$ cat src/rtl/alu_ctrl_seq.sv
// ALU control decoder with valid/ready handshake and multi-cycle MUL occupancy.
// Optional macro ALUDEC_SHIFT_EN adds the LSL/LSR R-type decodes.
module alu_ctrl_seq #(
  parameter int unsigned FUNCT_W = 11,
  parameter int unsigned MUL_LAT = 4,
  parameter int unsigned CNT_W   = 8
) (
  input  logic               clk,
  input  logic               reset,
  input  logic               in_valid,
  output logic               in_ready,
  input  logic [FUNCT_W-1:0] funct,
  input  logic [1:0]         aluop,
  output logic               out_valid,
  input  logic               out_ready,
  output logic [3:0]         alucontrol,
  output logic               illegal,
  output logic               busy,
  output logic [CNT_W-1:0]   illegal_cnt
);

  localparam int unsigned OP_W  = 11;
  localparam int unsigned LAT_W = 5;

  localparam logic [3:0] ALU_AND    = 4'b0000;
  localparam logic [3:0] ALU_OR     = 4'b0001;
  localparam logic [3:0] ALU_ADD    = 4'b0010;
  localparam logic [3:0] ALU_SUB    = 4'b0110;
  localparam logic [3:0] ALU_PASS_B = 4'b0111;
  localparam logic [3:0] ALU_MUL    = 4'b1000;
`ifdef ALUDEC_SHIFT_EN
  localparam logic [3:0] ALU_LSL    = 4'b1001;
  localparam logic [3:0] ALU_LSR    = 4'b1010;
`endif

  typedef enum logic [1:0] {
    S_EMPTY = 2'd0,
    S_FULL  = 2'd1,
    S_MBUSY = 2'd2
  } state_e;

  state_e             state_q, state_d;
  logic [3:0]         alu_q, alu_d;
  logic               ill_q, ill_d;
  logic [LAT_W-1:0]   lat_q, lat_d;
  logic [CNT_W-1:0]   icnt_q, icnt_d;

  logic [OP_W-1:0]    op;
  logic [3:0]         dec_alu;
  logic               dec_ill;
  logic               held_mul;
  logic               accept;
  logic               handoff;

  // Only the top 11 funct bits take part in decoding.
  assign op = funct[FUNCT_W-1 -: OP_W];

  always_comb begin
    dec_alu = ALU_AND;
    dec_ill = 1'b0;
    case (aluop)
      2'b00: dec_alu = ALU_ADD;
      2'b01: dec_alu = ALU_PASS_B;
      2'b10: begin
        case (op)
          11'b10001011000: dec_alu = ALU_ADD;
          11'b11001011000: dec_alu = ALU_SUB;
          11'b10001010000: dec_alu = ALU_AND;
          11'b10101010000: dec_alu = ALU_OR;
          11'b10011011000: dec_alu = ALU_MUL;
`ifdef ALUDEC_SHIFT_EN
          11'b11010011011: dec_alu = ALU_LSL;
          11'b11010011010: dec_alu = ALU_LSR;
`endif
          default:         dec_ill = 1'b1;
        endcase
      end
      default: begin
        // I-type ignores the lowest opcode bit.
        case (op[OP_W-1:1])
          10'b1001000100: dec_alu = ALU_ADD;
          10'b1101000100: dec_alu = ALU_SUB;
          10'b1001001000: dec_alu = ALU_AND;
          10'b1011001000: dec_alu = ALU_OR;
          default:        dec_ill = 1'b1;
        endcase
      end
    endcase
  end

  assign held_mul    = (alu_q == ALU_MUL);
  assign out_valid   = (state_q == S_FULL);
  assign busy        = (state_q == S_MBUSY);
  assign in_ready    = (state_q == S_EMPTY) ||
                       ((state_q == S_FULL) && out_ready && !held_mul);
  assign accept      = in_valid && in_ready;
  assign handoff     = out_valid && out_ready;
  assign alucontrol  = alu_q;
  assign illegal     = ill_q;
  assign illegal_cnt = icnt_q;

  always_comb begin
    state_d = state_q;
    alu_d   = alu_q;
    ill_d   = ill_q;
    lat_d   = lat_q;
    icnt_d  = icnt_q;
    if (handoff && ill_q && (icnt_q != {CNT_W{1'b1}})) begin
      icnt_d = icnt_q + CNT_W'(1);
    end
    case (state_q)
      S_EMPTY: begin
        if (accept) begin
          alu_d   = dec_alu;
          ill_d   = dec_ill;
          state_d = S_FULL;
        end
      end
      S_FULL: begin
        if (handoff) begin
          if (held_mul) begin
            lat_d   = LAT_W'(MUL_LAT - 1);
            state_d = S_MBUSY;
          end else if (accept) begin
            alu_d   = dec_alu;
            ill_d   = dec_ill;
          end else begin
            state_d = S_EMPTY;
          end
        end
      end
      S_MBUSY: begin
        lat_d = lat_q - LAT_W'(1);
        if (lat_q == LAT_W'(1)) begin
          state_d = S_EMPTY;
        end
      end
      default: state_d = S_EMPTY;
    endcase
  end

  always_ff @(posedge clk) begin
    if (reset) begin
      state_q <= S_EMPTY;
      alu_q   <= 4'b0000;
      ill_q   <= 1'b0;
      lat_q   <= '0;
      icnt_q  <= '0;
    end else begin
      state_q <= state_d;
      alu_q   <= alu_d;
      ill_q   <= ill_d;
      lat_q   <= lat_d;
      icnt_q  <= icnt_d;
    end
  end

endmodule
$ cat config.mk
export PLATFORM = ihp-sg13g2
export DESIGN_NAME = alu_ctrl_seq
export DESIGN_NICKNAME = d
export VERILOG_FILES = /design/src/rtl/alu_ctrl_seq.sv
export SDC_FILE = /design/constraint.sdc
export NUM_CORES = 1
export LEC_CHECK = 0
export ABC_AREA = 1
export BUFFER_PORTS_ARGS = -buffer_cell sg13g2_buf_1
export CAP_MARGIN = 0
export CORE_MARGIN = 24
export CORE_UTILIZATION = 45
export CTS_BUF_LIST = sg13g2_buf_16
export DETAILED_ROUTE_END_ITERATION = 6
export PLACE_DENSITY = 0.8
export SLEW_MARGIN = 20
export SYNTH_ARGS = -nofsm -noshare
export SYNTH_HDL_FRONTEND = slang
export SYNTH_SLANG_ARGS = --single-unit
$ cat constraint.sdc
create_clock -name clk -period 1.3 [get_ports clk]
set_input_delay 0.065 -clock clk [delete_from_list [all_inputs] [get_ports clk]]
set_output_delay 0.065 -clock clk [all_outputs]
set_load 0.05 [all_outputs]
==> flow_metrics.py, run 1 <==
metrics = {
    "finish": {
        "syn_to_final_growth_pct": 27.6,
        "finalNonFillerCells": 226,
        "antenna_cells": 0,
        "drive_gt1_frac": 0.0619,
        "num-nets-final": 245,
    },
    "floorplanning": {
        "tapCellCount": 0,
        "fp.dieArea_um2": 13900,
        "fp-row-count": 17,
        "die_w_um": 118,
        "fp.dieH_um": 118,
        "boundaryPins": 33,
        "initial_core_util": 0.490,
        "placeableCoreArea_um2": 4470,
    },
    "clock_tree": {
        "clk_latency_ns": 0.13,
        "cts.path.max_buffers": 2,
        "tritoncts": "built",
        "clockRootBuffer": "buf_16",
        "cts.htree.levels": 2,
        "postCtsHoldBufs": 0,
        "clock-sinks": 20,
        "cts_resized": 0,
        "cts_buffers": 5,
        "postCtsSetupBuffers": 0,
        "clk_transition_reported_paths_ns": 0.02,
    },
    "drt": {
        "dr.pass1.iters": 4,
        "drt-total-wl_mm": 3.95,
        "via_per_inst": 5.04,
        "vias": 1138,
        "ant_nets": 0,
        "drt_iter0_drc": 67,
        "drc_errors": 0,
        "wl_per_cell_um": 17.5,
    },
    "placement": {
        "hpwl_mm": 3.33,
        "dpl.cell_count": 221,
        "gp_congestion": 0.510,
        "portBuffers": 32,
    },
    "logic_synthesis": {
        "synth_top_area_cell": "dfrbpq_1",
        "synthCells": 168,
        "synth_ff_type": "dfrbpq_1",
        "ys_types": 24,
        "synth_area_leaders": "dfrbpq_1 45%, nand2_1 9.3%, a21oi_1 8.7%",
        "seq_area_frac_synth": 0.447,
        "synth_most_common_cell": "nand2_1",
        "ys_seq_elements": 20,
        "yosysTopAreaCellShare": 0.447,
        "syn_area_um2": 2190,
        "yosys_warnings": 1,
        "syn_area_per_cell_um2": 13.0,
        "synth_commonest_cells": "28 x nand2_1, 24 x inv_1, 21 x a21oi_1, 21 x nor2_1, 20 x dfrbpq_1",
    },
    "worst_setup_path": {
        "critical_path_class": "reg -> reg",
        "critPathMaxStageDelay_ns": 0.18,
        "arrival_ns": 1.12,
        "path_max_fanout": 8,
        "cp_cell_sequence": "inv_2 -> nand2_1 -> nor2b_1 -> inv_1 -> nor2b_1 -> buf_1 -> buf_1 -> nand3_1 -> a21oi_1",
        "worstSetupEndpointType": "register",
        "rr_worst_depth": 9,
        "cp_slowest_cell": "dfrbpq_1",
        "critPathLaunchType": "register",
        "crit_required_ns": 1.30,
    },
    "sta": {
        "fin_worst_skew_ns": 0.00151,
        "drv_slew": 0,
        "setup_viol": 0,
        "tns_ns": 0,
        "finalCritPeriodShare": 0.857,
        "maxSlewHeadroom": 0.907,
        "rsz0062_at_grt": "no",
        "worst_pin_slew_ns": 0.233,
        "drv_fanout": 0,
        "hold_viol": 0,
        "fmax_ghz": 0.898,
        "finalCriticalPeriod_ns": 1.11,
    },
    "global_routing": {
        "gr-total-overflow": 0,
        "grtUsageTotal": 0.0417,
        "grt_pass1_vias": 1197,
        "antenna_found_initial": 0,
        "grt_pass1_wl_mm": 6.60,
        "grt_max_degree": 9,
    },
    "power": {
        "p_per_area_nw_per_um2": 623,
        "p_leak_nw": 117,
        "vdd_drop_max_uv": 7420,
    },
    "worst_hold_path": {
        "hold_path.class": "in -> reg",
        "whs_path_depth": 3,
    },
    "status": {
        "outcome": "complete, no violations",
    },
    "flow_run": {
        "drv_cap": 0,
    },
}
==> path summary, 6_finish.rpt <==
path,startpoint,slack (ns),end
max reg2reg,state_q[1]$_SDFFE_PP0P_,0.19,illegal_cnt[2]$_SDFFE_PP0P_
min,funct[8],0.14,alucontrol[0]$_SDFFE_PP0P_
min reg2reg,illegal_cnt[3]$_SDFFE_PP0P_,0.31,illegal_cnt[3]$_SDFFE_PP0P_
max,state_q[1]$_SDFFE_PP0P_,0.19,illegal_cnt[2]$_SDFFE_PP0P_
==> report_power, final <==
group / internal, mW / switching, mW
clock network: 0.559 / 0.192
logic: 0.0358 / 0.0900
registers: 0.858 / 0.00832
==> per-stage QoR <==
stage	util	cell area [um2]	total power, mW	hold slack (ns)	setup WS (ns)
global route	0.625	2800	1.80	0.154	0.0769
CTS	0.625	2800	1.76	0.138	0.175
floorplan	-	2330	0.959	0.124	0.0287
detailed placement	0.574	2570	0.998	0.272	0.213
global placement	0.574	2570	0.997	0.274	0.206
finish	0.625	2800	1.74	0.142	0.186
==> sequential cells by signal, indices dropped and copies added (netlist names) <==
signal and flops:
lat_q 5, state_q 2, illegal_cnt 8, alucontrol 4
illegal 1
==> cell usage in the layout (no fill, tap or decap), drive strengths merged <==
cell,count
xor2,1
inv,26
o21ai,6
nand2,32
tiehi,20
and2,1
nor2b,5
nor3,7
buf,41
dfrbpq,20
nor4,2
nand4,2
xnor2,1
a21o,2
nand2b,1
nand3b,2
nand3,13
nor2,23
a21oi,21
==> cell type report <==
cell class / count / area (um2)
multi-input cells: 119 / 1040
fillers: 248 / 1680
inverters: 26 / 145
repair buffers: 36 / 261
flip-flops and latches: 20 / 980
tie cells: 20 / 145
clock buffers: 5 / 227
==> logic make-up (layout without fill, tap and decap cells) <==
logic type	after synthesis	count (layout)	share of synthesized area
xor gates and xnor gates	2	2	0.0132
and+or+nand+nor	88	88	0.337
DFF	20	20	0.447
other	1	20	0.00331
buffers and inverters	28	67	0.0762
AOI/OAI and AO/OA	29	29	0.123
==> layer usage <==
layer   global-route usage  wire length, um  vias up
Metal2               0.107             2180      465
Metal1                   -                -      654
Metal5                   0                0        -
Metal3              0.0650             1730       19
Metal4                   0               43        0
==> critical path, delay by kind of cell (launching register included) <==
| kind | cells | cell delay (ns) |
|---|---|---|
| flip-flops | 1 | 0.18 |
| AND/OR/NAND/NOR | 4 | 0.33 |
| buffers and inverters | 4 | 0.39 |
| AO/OA/AOI/OAI | 1 | 0.09 |
No activity file was read; power rests on OpenSTA's default activity.
==> inputs of run 2 (changes only) <==
- CELL_PAD_IN_SITES_DETAIL_PLACEMENT: not set -> 1
- CELL_PAD_IN_SITES_GLOBAL_PLACEMENT: not set -> 2
- CORE_UTILIZATION: 45 -> 32
- GPL_ROUTABILITY_DRIVEN: not set -> 0
- PLACE_DENSITY: 0.8 -> 0.91
==> flow_metrics.py, run 2 (synthesis gave the netlist of run 1 again) <==
metrics = {
    "drt": {
        "wl_metal4_um": 37,
        "drc_errors": 0,
        "via_per_inst": 4.99,
        "wl_metal3_mm": 1.90,
        "dr.pass1.iters": 3,
        "wl_metal2_mm": 2.61,
        "ant_nets": 0,
        "wl_per_cell_um": 20.0,
        "drt_iter0_drc": 61,
        "drt-total-wl_mm": 4.55,
        "vias": 1132,
    },
    "floorplanning": {
        "tapCellCount": 0,
        "die_w_um": 131,
        "placeableCoreArea_um2": 6550,
        "boundaryPins": 33,
        "initial_core_util": 0.334,
        "fp-row-count": 21,
        "fp.dieArea_um2": 17100,
        "fp.dieH_um": 131,
    },
    "clock_tree": {
        "clockRootBuffer": "buf_16",
        "clk_transition_reported_paths_ns": 0.02,
        "cts.path.max_buffers": 2,
        "postCtsHoldBufs": 0,
        "clk_latency_ns": 0.13,
        "tritoncts": "built",
        "cts_buffers": 5,
        "postCtsSetupBuffers": 0,
        "cts_resized": 0,
        "cts.htree.levels": 2,
        "clock-sinks": 20,
    },
    "worst_setup_path": {
        "worstSetupEndpointType": "register",
        "rr_worst_depth": 10,
        "critical_path_class": "reg -> reg",
        "arrival_ns": 1.14,
        "path_max_fanout": 8,
        "critPathLaunchType": "register",
        "crit_required_ns": 1.31,
    },
    "finish": {
        "final_common_cell": "buf_1",
        "antenna_cells": 0,
        "num-nets-final": 246,
        "final_util": 0.428,
        "largest_reg_flops": 8,
        "syn_to_final_growth_pct": 27.9,
        "layout_common_cells": "37 x buf_1, 28 x nand2_1, 24 x inv_1",
        "drive_gt1_frac": 0.0617,
        "finalNonFillerCells": 227,
    },
    "global_routing": {
        "antenna_found_initial": 0,
        "gr-max-usage-layer": "Metal2",
        "grtUsagemetal3": 0.0592,
        "grt_max_degree": 9,
        "gr-total-overflow": 0,
        "metal4_usage": 0,
        "grt_pass1_vias": 1268,
        "grt_pass1_wl_mm": 7.69,
        "metal2_usage": 0.101,
        "grtUsageTotal": 0.0389,
    },
    "power": {
        "p_per_area_nw_per_um2": 624,
        "p_leak_nw": 220,
        "vdd_drop_max_uv": 2180,
    },
    "flow_run": {
        "drv_cap": 0,
    },
    "placement": {
        "hpwl_mm": 3.88,
        "post-place-ws_ns": 0.181,
        "dpl.cell_count": 222,
        "portBuffers": 32,
    },
    "sta": {
        "worst_slack_ns": 0.168,
        "finalCriticalPeriod_ns": 1.13,
        "finalCritPeriodShare": 0.871,
        "fin_worst_skew_ns": 0.00278,
        "hold_viol": 0,
        "drv_fanout": 0,
        "worst_pin_slew_ns": 0.238,
        "holdWs_ns": 0.145,
        "fmax_ghz": 0.883,
        "maxSlewHeadroom": 0.905,
        "drv_slew": 0,
        "setup_viol": 0,
        "tns_ns": 0,
        "rsz0062_at_grt": "no",
    },
    "worst_hold_path": {
        "hold_path.class": "in -> reg",
        "whs_path_depth": 3,
    },
    "status": {
        "outcome": "complete, no violations",
    },
}
## run 2: cell count changes in the layout (fill, tap and decap cells not counted), sizes merged
cell and delta:
buf +1
## run 2: report_power, final
group / internal (mW) / switching, mW / total, mW
clock: 0.559 / 0.194 / 0.753
combinational: 0.0359 / 0.0933 / 0.129
sequential: 0.858 / 0.00820 / 0.866
total: 1.45 / 0.296 / 1.75
## run 2: cell type report
| type | instances | area (um2) |
|---|---|---|
| sequential | 20 | 980 |
| timing repair buffer | 37 | 269 |
| fill | 513 | 3750 |
| inverter | 26 | 145 |
| multi-input combinational | 119 | 1040 |
| tie | 20 | 145 |
| clock buffer | 5 | 227 |
## run 2: routing by layer
| layer | share of wire | vias up |
|---|---|---|
| Metal5 | 0 | - |
| Metal4 | 0.0081 | 0 |
| Metal3 | 0.42 | 4 |
| Metal2 | 0.57 | 465 |
| Metal1 | - | 663 |
## run 2: critical path, stage by stage (launching register included)
cell and delay, ns:
dfrbpq_1 0.18, inv_2 0.04, nand2_1 0.07, nor2b_1 0.09, inv_1 0.06, nor2b_1 0.11, buf_1 0.20, nand2_2 0.11
nor2_1 0.08, nor2_2 0.04, nor2_1 0.05
## run 2: metrics by stage
step / power [mW] / area (um2)
global placement: 1.00 / 2580
CTS: 1.77 / 2800
finish: 1.75 / 2800
floorplan: 0.959 / 2330
global route: 1.81 / 2800
detailed placement: 1.00 / 2580
## run 2: path summary, 6_finish.rpt
check | from | end | slack [ns]
setup / recovery | state_q[1]$_SDFFE_PP0P_ | illegal_cnt[3]$_SDFFE_PP0P_ | 0.17
hold reg to reg | illegal_cnt[3]$_SDFFE_PP0P_ | illegal_cnt[3]$_SDFFE_PP0P_ | 0.31
hold / removal | funct[9] | alucontrol[2]$_SDFFE_PP0P_ | 0.14
setup reg to reg | state_q[1]$_SDFFE_PP0P_ | illegal_cnt[3]$_SDFFE_PP0P_ | 0.17
==> inputs of run 3 (changes only) <==
- BUFFER_PORTS_ARGS: -buffer_cell sg13g2_buf_1 -> not set
- CORE_UTILIZATION: 32 -> 37
- DONT_BUFFER_PORTS: not set -> 1
==> flow_metrics.py, run 3 (synthesis gave the netlist of run 1 again) <==
metrics = {
    "worst_setup_path": {
        "critPathLaunchType": "register",
        "regToRegSetupSlack_ns": 0.18,
        "crit_required_ns": 1.30,
        "rr_worst_depth": 8,
        "worstSetupEndpointType": "register",
        "arrival_ns": 1.12,
        "worstReg2RegStart": "state_q[1]$_SDFFE_PP0P_",
        "critPathMaxStageDelay_ns": 0.18,
        "path_max_fanout": 8,
        "cp_slowest_cell": "dfrbpq_1",
        "critical_path_class": "reg -> reg",
        "cp_cell_sequence": "inv_2 -> nand2_1 -> nor2b_1 -> inv_1 -> nor2b_2 -> buf_1 -> nand3_1 -> a21oi_1",
        "rr_endpoint": "illegal_cnt[1]$_SDFFE_PP0P_",
    },
    "clock_tree": {
        "clk_transition_reported_paths_ns": 0.02,
        "cts.path.max_buffers": 2,
        "postCtsSetupBuffers": 0,
        "clock-sinks": 20,
        "clockRootBuffer": "buf_16",
        "tritoncts": "built",
        "cts_buffers": 5,
        "cts.htree.levels": 2,
        "clk_latency_ns": 0.13,
    },
    "finish": {
        "layout_common_cells": "28 x nand2_1, 24 x inv_1, 21 x nor2_1, 21 x a21oi_1",
        "final_common_cell": "nand2_1",
        "drive_gt1_frac": 0.0718,
        "largest_reg_flops": 8,
        "syn_to_final_growth_pct": 22.5,
        "antenna_cells": 0,
        "num-nets-final": 228,
    },
    "status": {
        "outcome": "complete, no violations",
    },
    "floorplanning": {
        "boundaryPins": 33,
        "tapCellCount": 0,
        "placeableCoreArea_um2": 5520,
        "fp.dieArea_um2": 15600,
        "fp.dieH_um": 125,
        "die_w_um": 125,
        "initial_core_util": 0.397,
        "fp-row-count": 19,
    },
    "power": {
        "power_frac_comb": 0.070,
        "p_sw_mw": 0.297,
        "p_int_mw": 1.45,
        "p_per_area_nw_per_um2": 650,
        "p_seq_frac": 0.495,
        "p_leak_nw": 165,
        "vdd_drop_max_uv": 8280,
        "switching_share": 0.170,
        "pwr-share-clk": 0.435,
    },
    "drt": {
        "wl_metal2_mm": 2.98,
        "wl_per_cell_um": 23.6,
        "drt_iter0_drc": 33,
        "wl_metal3_mm": 1.93,
        "dr.pass1.iters": 4,
        "drt-total-wl_mm": 4.93,
        "vias": 1136,
        "via_per_inst": 5.44,
        "topRoutingLayerUsed": "Metal4",
        "drc_errors": 0,
        "wl_metal4_um": 14,
        "ant_nets": 0,
    },
    "worst_hold_path": {
        "whs_endpoint": "alucontrol[2]$_SDFFE_PP0P_",
        "hold_path.class": "in -> reg",
        "min_from": "funct[9]",
        "whs_path_depth": 2,
    },
    "global_routing": {
        "antenna_found_initial": 0,
        "grt_pass1_vias": 1206,
        "gr-total-overflow": 0,
        "grt_max_degree": 12,
        "grt_pass1_wl_mm": 7.91,
        "grtUsageTotal": 0.0456,
    },
    "sta": {
        "hold_viol": 0,
        "fmax_ghz": 0.891,
        "worst_pin_slew_ns": 0.302,
        "rsz0062_at_grt": "no",
        "drv_slew": 0,
        "maxSlewHeadroom": 0.880,
        "fin_worst_skew_ns": 0.00131,
        "finalCritPeriodShare": 0.864,
        "drv_fanout": 0,
        "holdWs_ns": 0.0572,
        "setup_viol": 0,
        "tns_ns": 0,
        "finalCriticalPeriod_ns": 1.12,
    },
    "flow_run": {
        "drv_cap": 0,
    },
    "placement": {
        "hpwl_mm": 4.20,
        "portBuffers": 0,
    },
}
## run 3: per-stage QoR
| step | util | power (mW) | instance area (um2) | cells | setup slack [ns] |
|---|---|---|---|---|---|
| global route | 0.487 | 1.80 | 2690 | 209 | 0.0644 |
| CTS | 0.485 | 1.76 | 2670 | 208 | 0.0472 |
| global placement | 0.441 | 0.979 | 2430 | 202 | 0.246 |
| finish | 0.487 | 1.74 | 2690 | 209 | 0.177 |
| detailed placement | 0.441 | 0.985 | 2430 | 202 | 0.0649 |
| floorplan | - | 0.959 | 2330 | 187 | 0.0287 |
## run 3: what timing repair did
item,in CTS,in global routing
endpoints found under the setup margin,0,4
hold endpoints to repair,11,0
hold buffers,1,0
resized for setup,0,1
## run 3: worst max-delay path by stage
| stage | slack, ns | start | depth (start not counted) | to |
|---|---|---|---|---|
| 2_1_floorplan | 0.03 | alucontrol[3]$_SDFFE_PP0P_ | 9 | illegal$_SDFFE_PP0P_ |
| 3_3_place_gp | 0.25 | state_q[1]$_SDFFE_PP0P_ | 9 | illegal_cnt[3]$_SDFFE_PP0P_ |
| 3_5_place_dp | 0.06 | state_q[1]$_SDFFE_PP0P_ | 8 | illegal_cnt[1]$_SDFFE_PP0P_ |
| 4_1_cts | 0.05 | state_q[1]$_SDFFE_PP0P_ | 8 | illegal_cnt[1]$_SDFFE_PP0P_ |
| 5_1_grt | 0.06 | state_q[1]$_SDFFE_PP0P_ | 8 | illegal_cnt[1]$_SDFFE_PP0P_ |
| 6_report | 0.18 | state_q[1]$_SDFFE_PP0P_ | 8 | illegal_cnt[1]$_SDFFE_PP0P_ |
## run 3: cell type report
| type | instances | area [um2] |
|---|---|---|
| Multi-Input combinational cell | 119 | 1040 |
| Inverter | 26 | 145 |
| Sequential cell | 20 | 980 |
| Fill cell | 414 | 2830 |
| Tie cell | 20 | 145 |
| Timing Repair Buffer | 19 | 147 |
| Clock buffer | 5 | 227 |
## run 3: power by group through the flow
stage	registers, mW	clock network [mW]	logic [mW]
after detailed placement	0.870	0	0.115
final	0.864	0.758	0.122
after global routing	0.865	0.801	0.137
after global placement	0.869	0	0.110
after floorplan	0.892	0	0.0669
after CTS	0.864	0.771	0.121
## run 3: layer usage
| metal | global-route usage | vias to the layer above |
|---|---|---|
| Metal5 | 0 | - |
| Metal1 | - | 627 |
| Metal2 | 0.122 | 501 |
| Metal3 | 0.0665 | 8 |
| Metal4 | 0 | 0 |
## run 3: worst max-delay path: cells and delay by family, from the launching register on
kind | cells | cell delay, ns
DFF | 1 | 0.18
buffers and inverters | 3 | 0.26
AOI/OAI and AO/OA | 1 | 0.11
and+or+nand+nor | 4 | 0.45
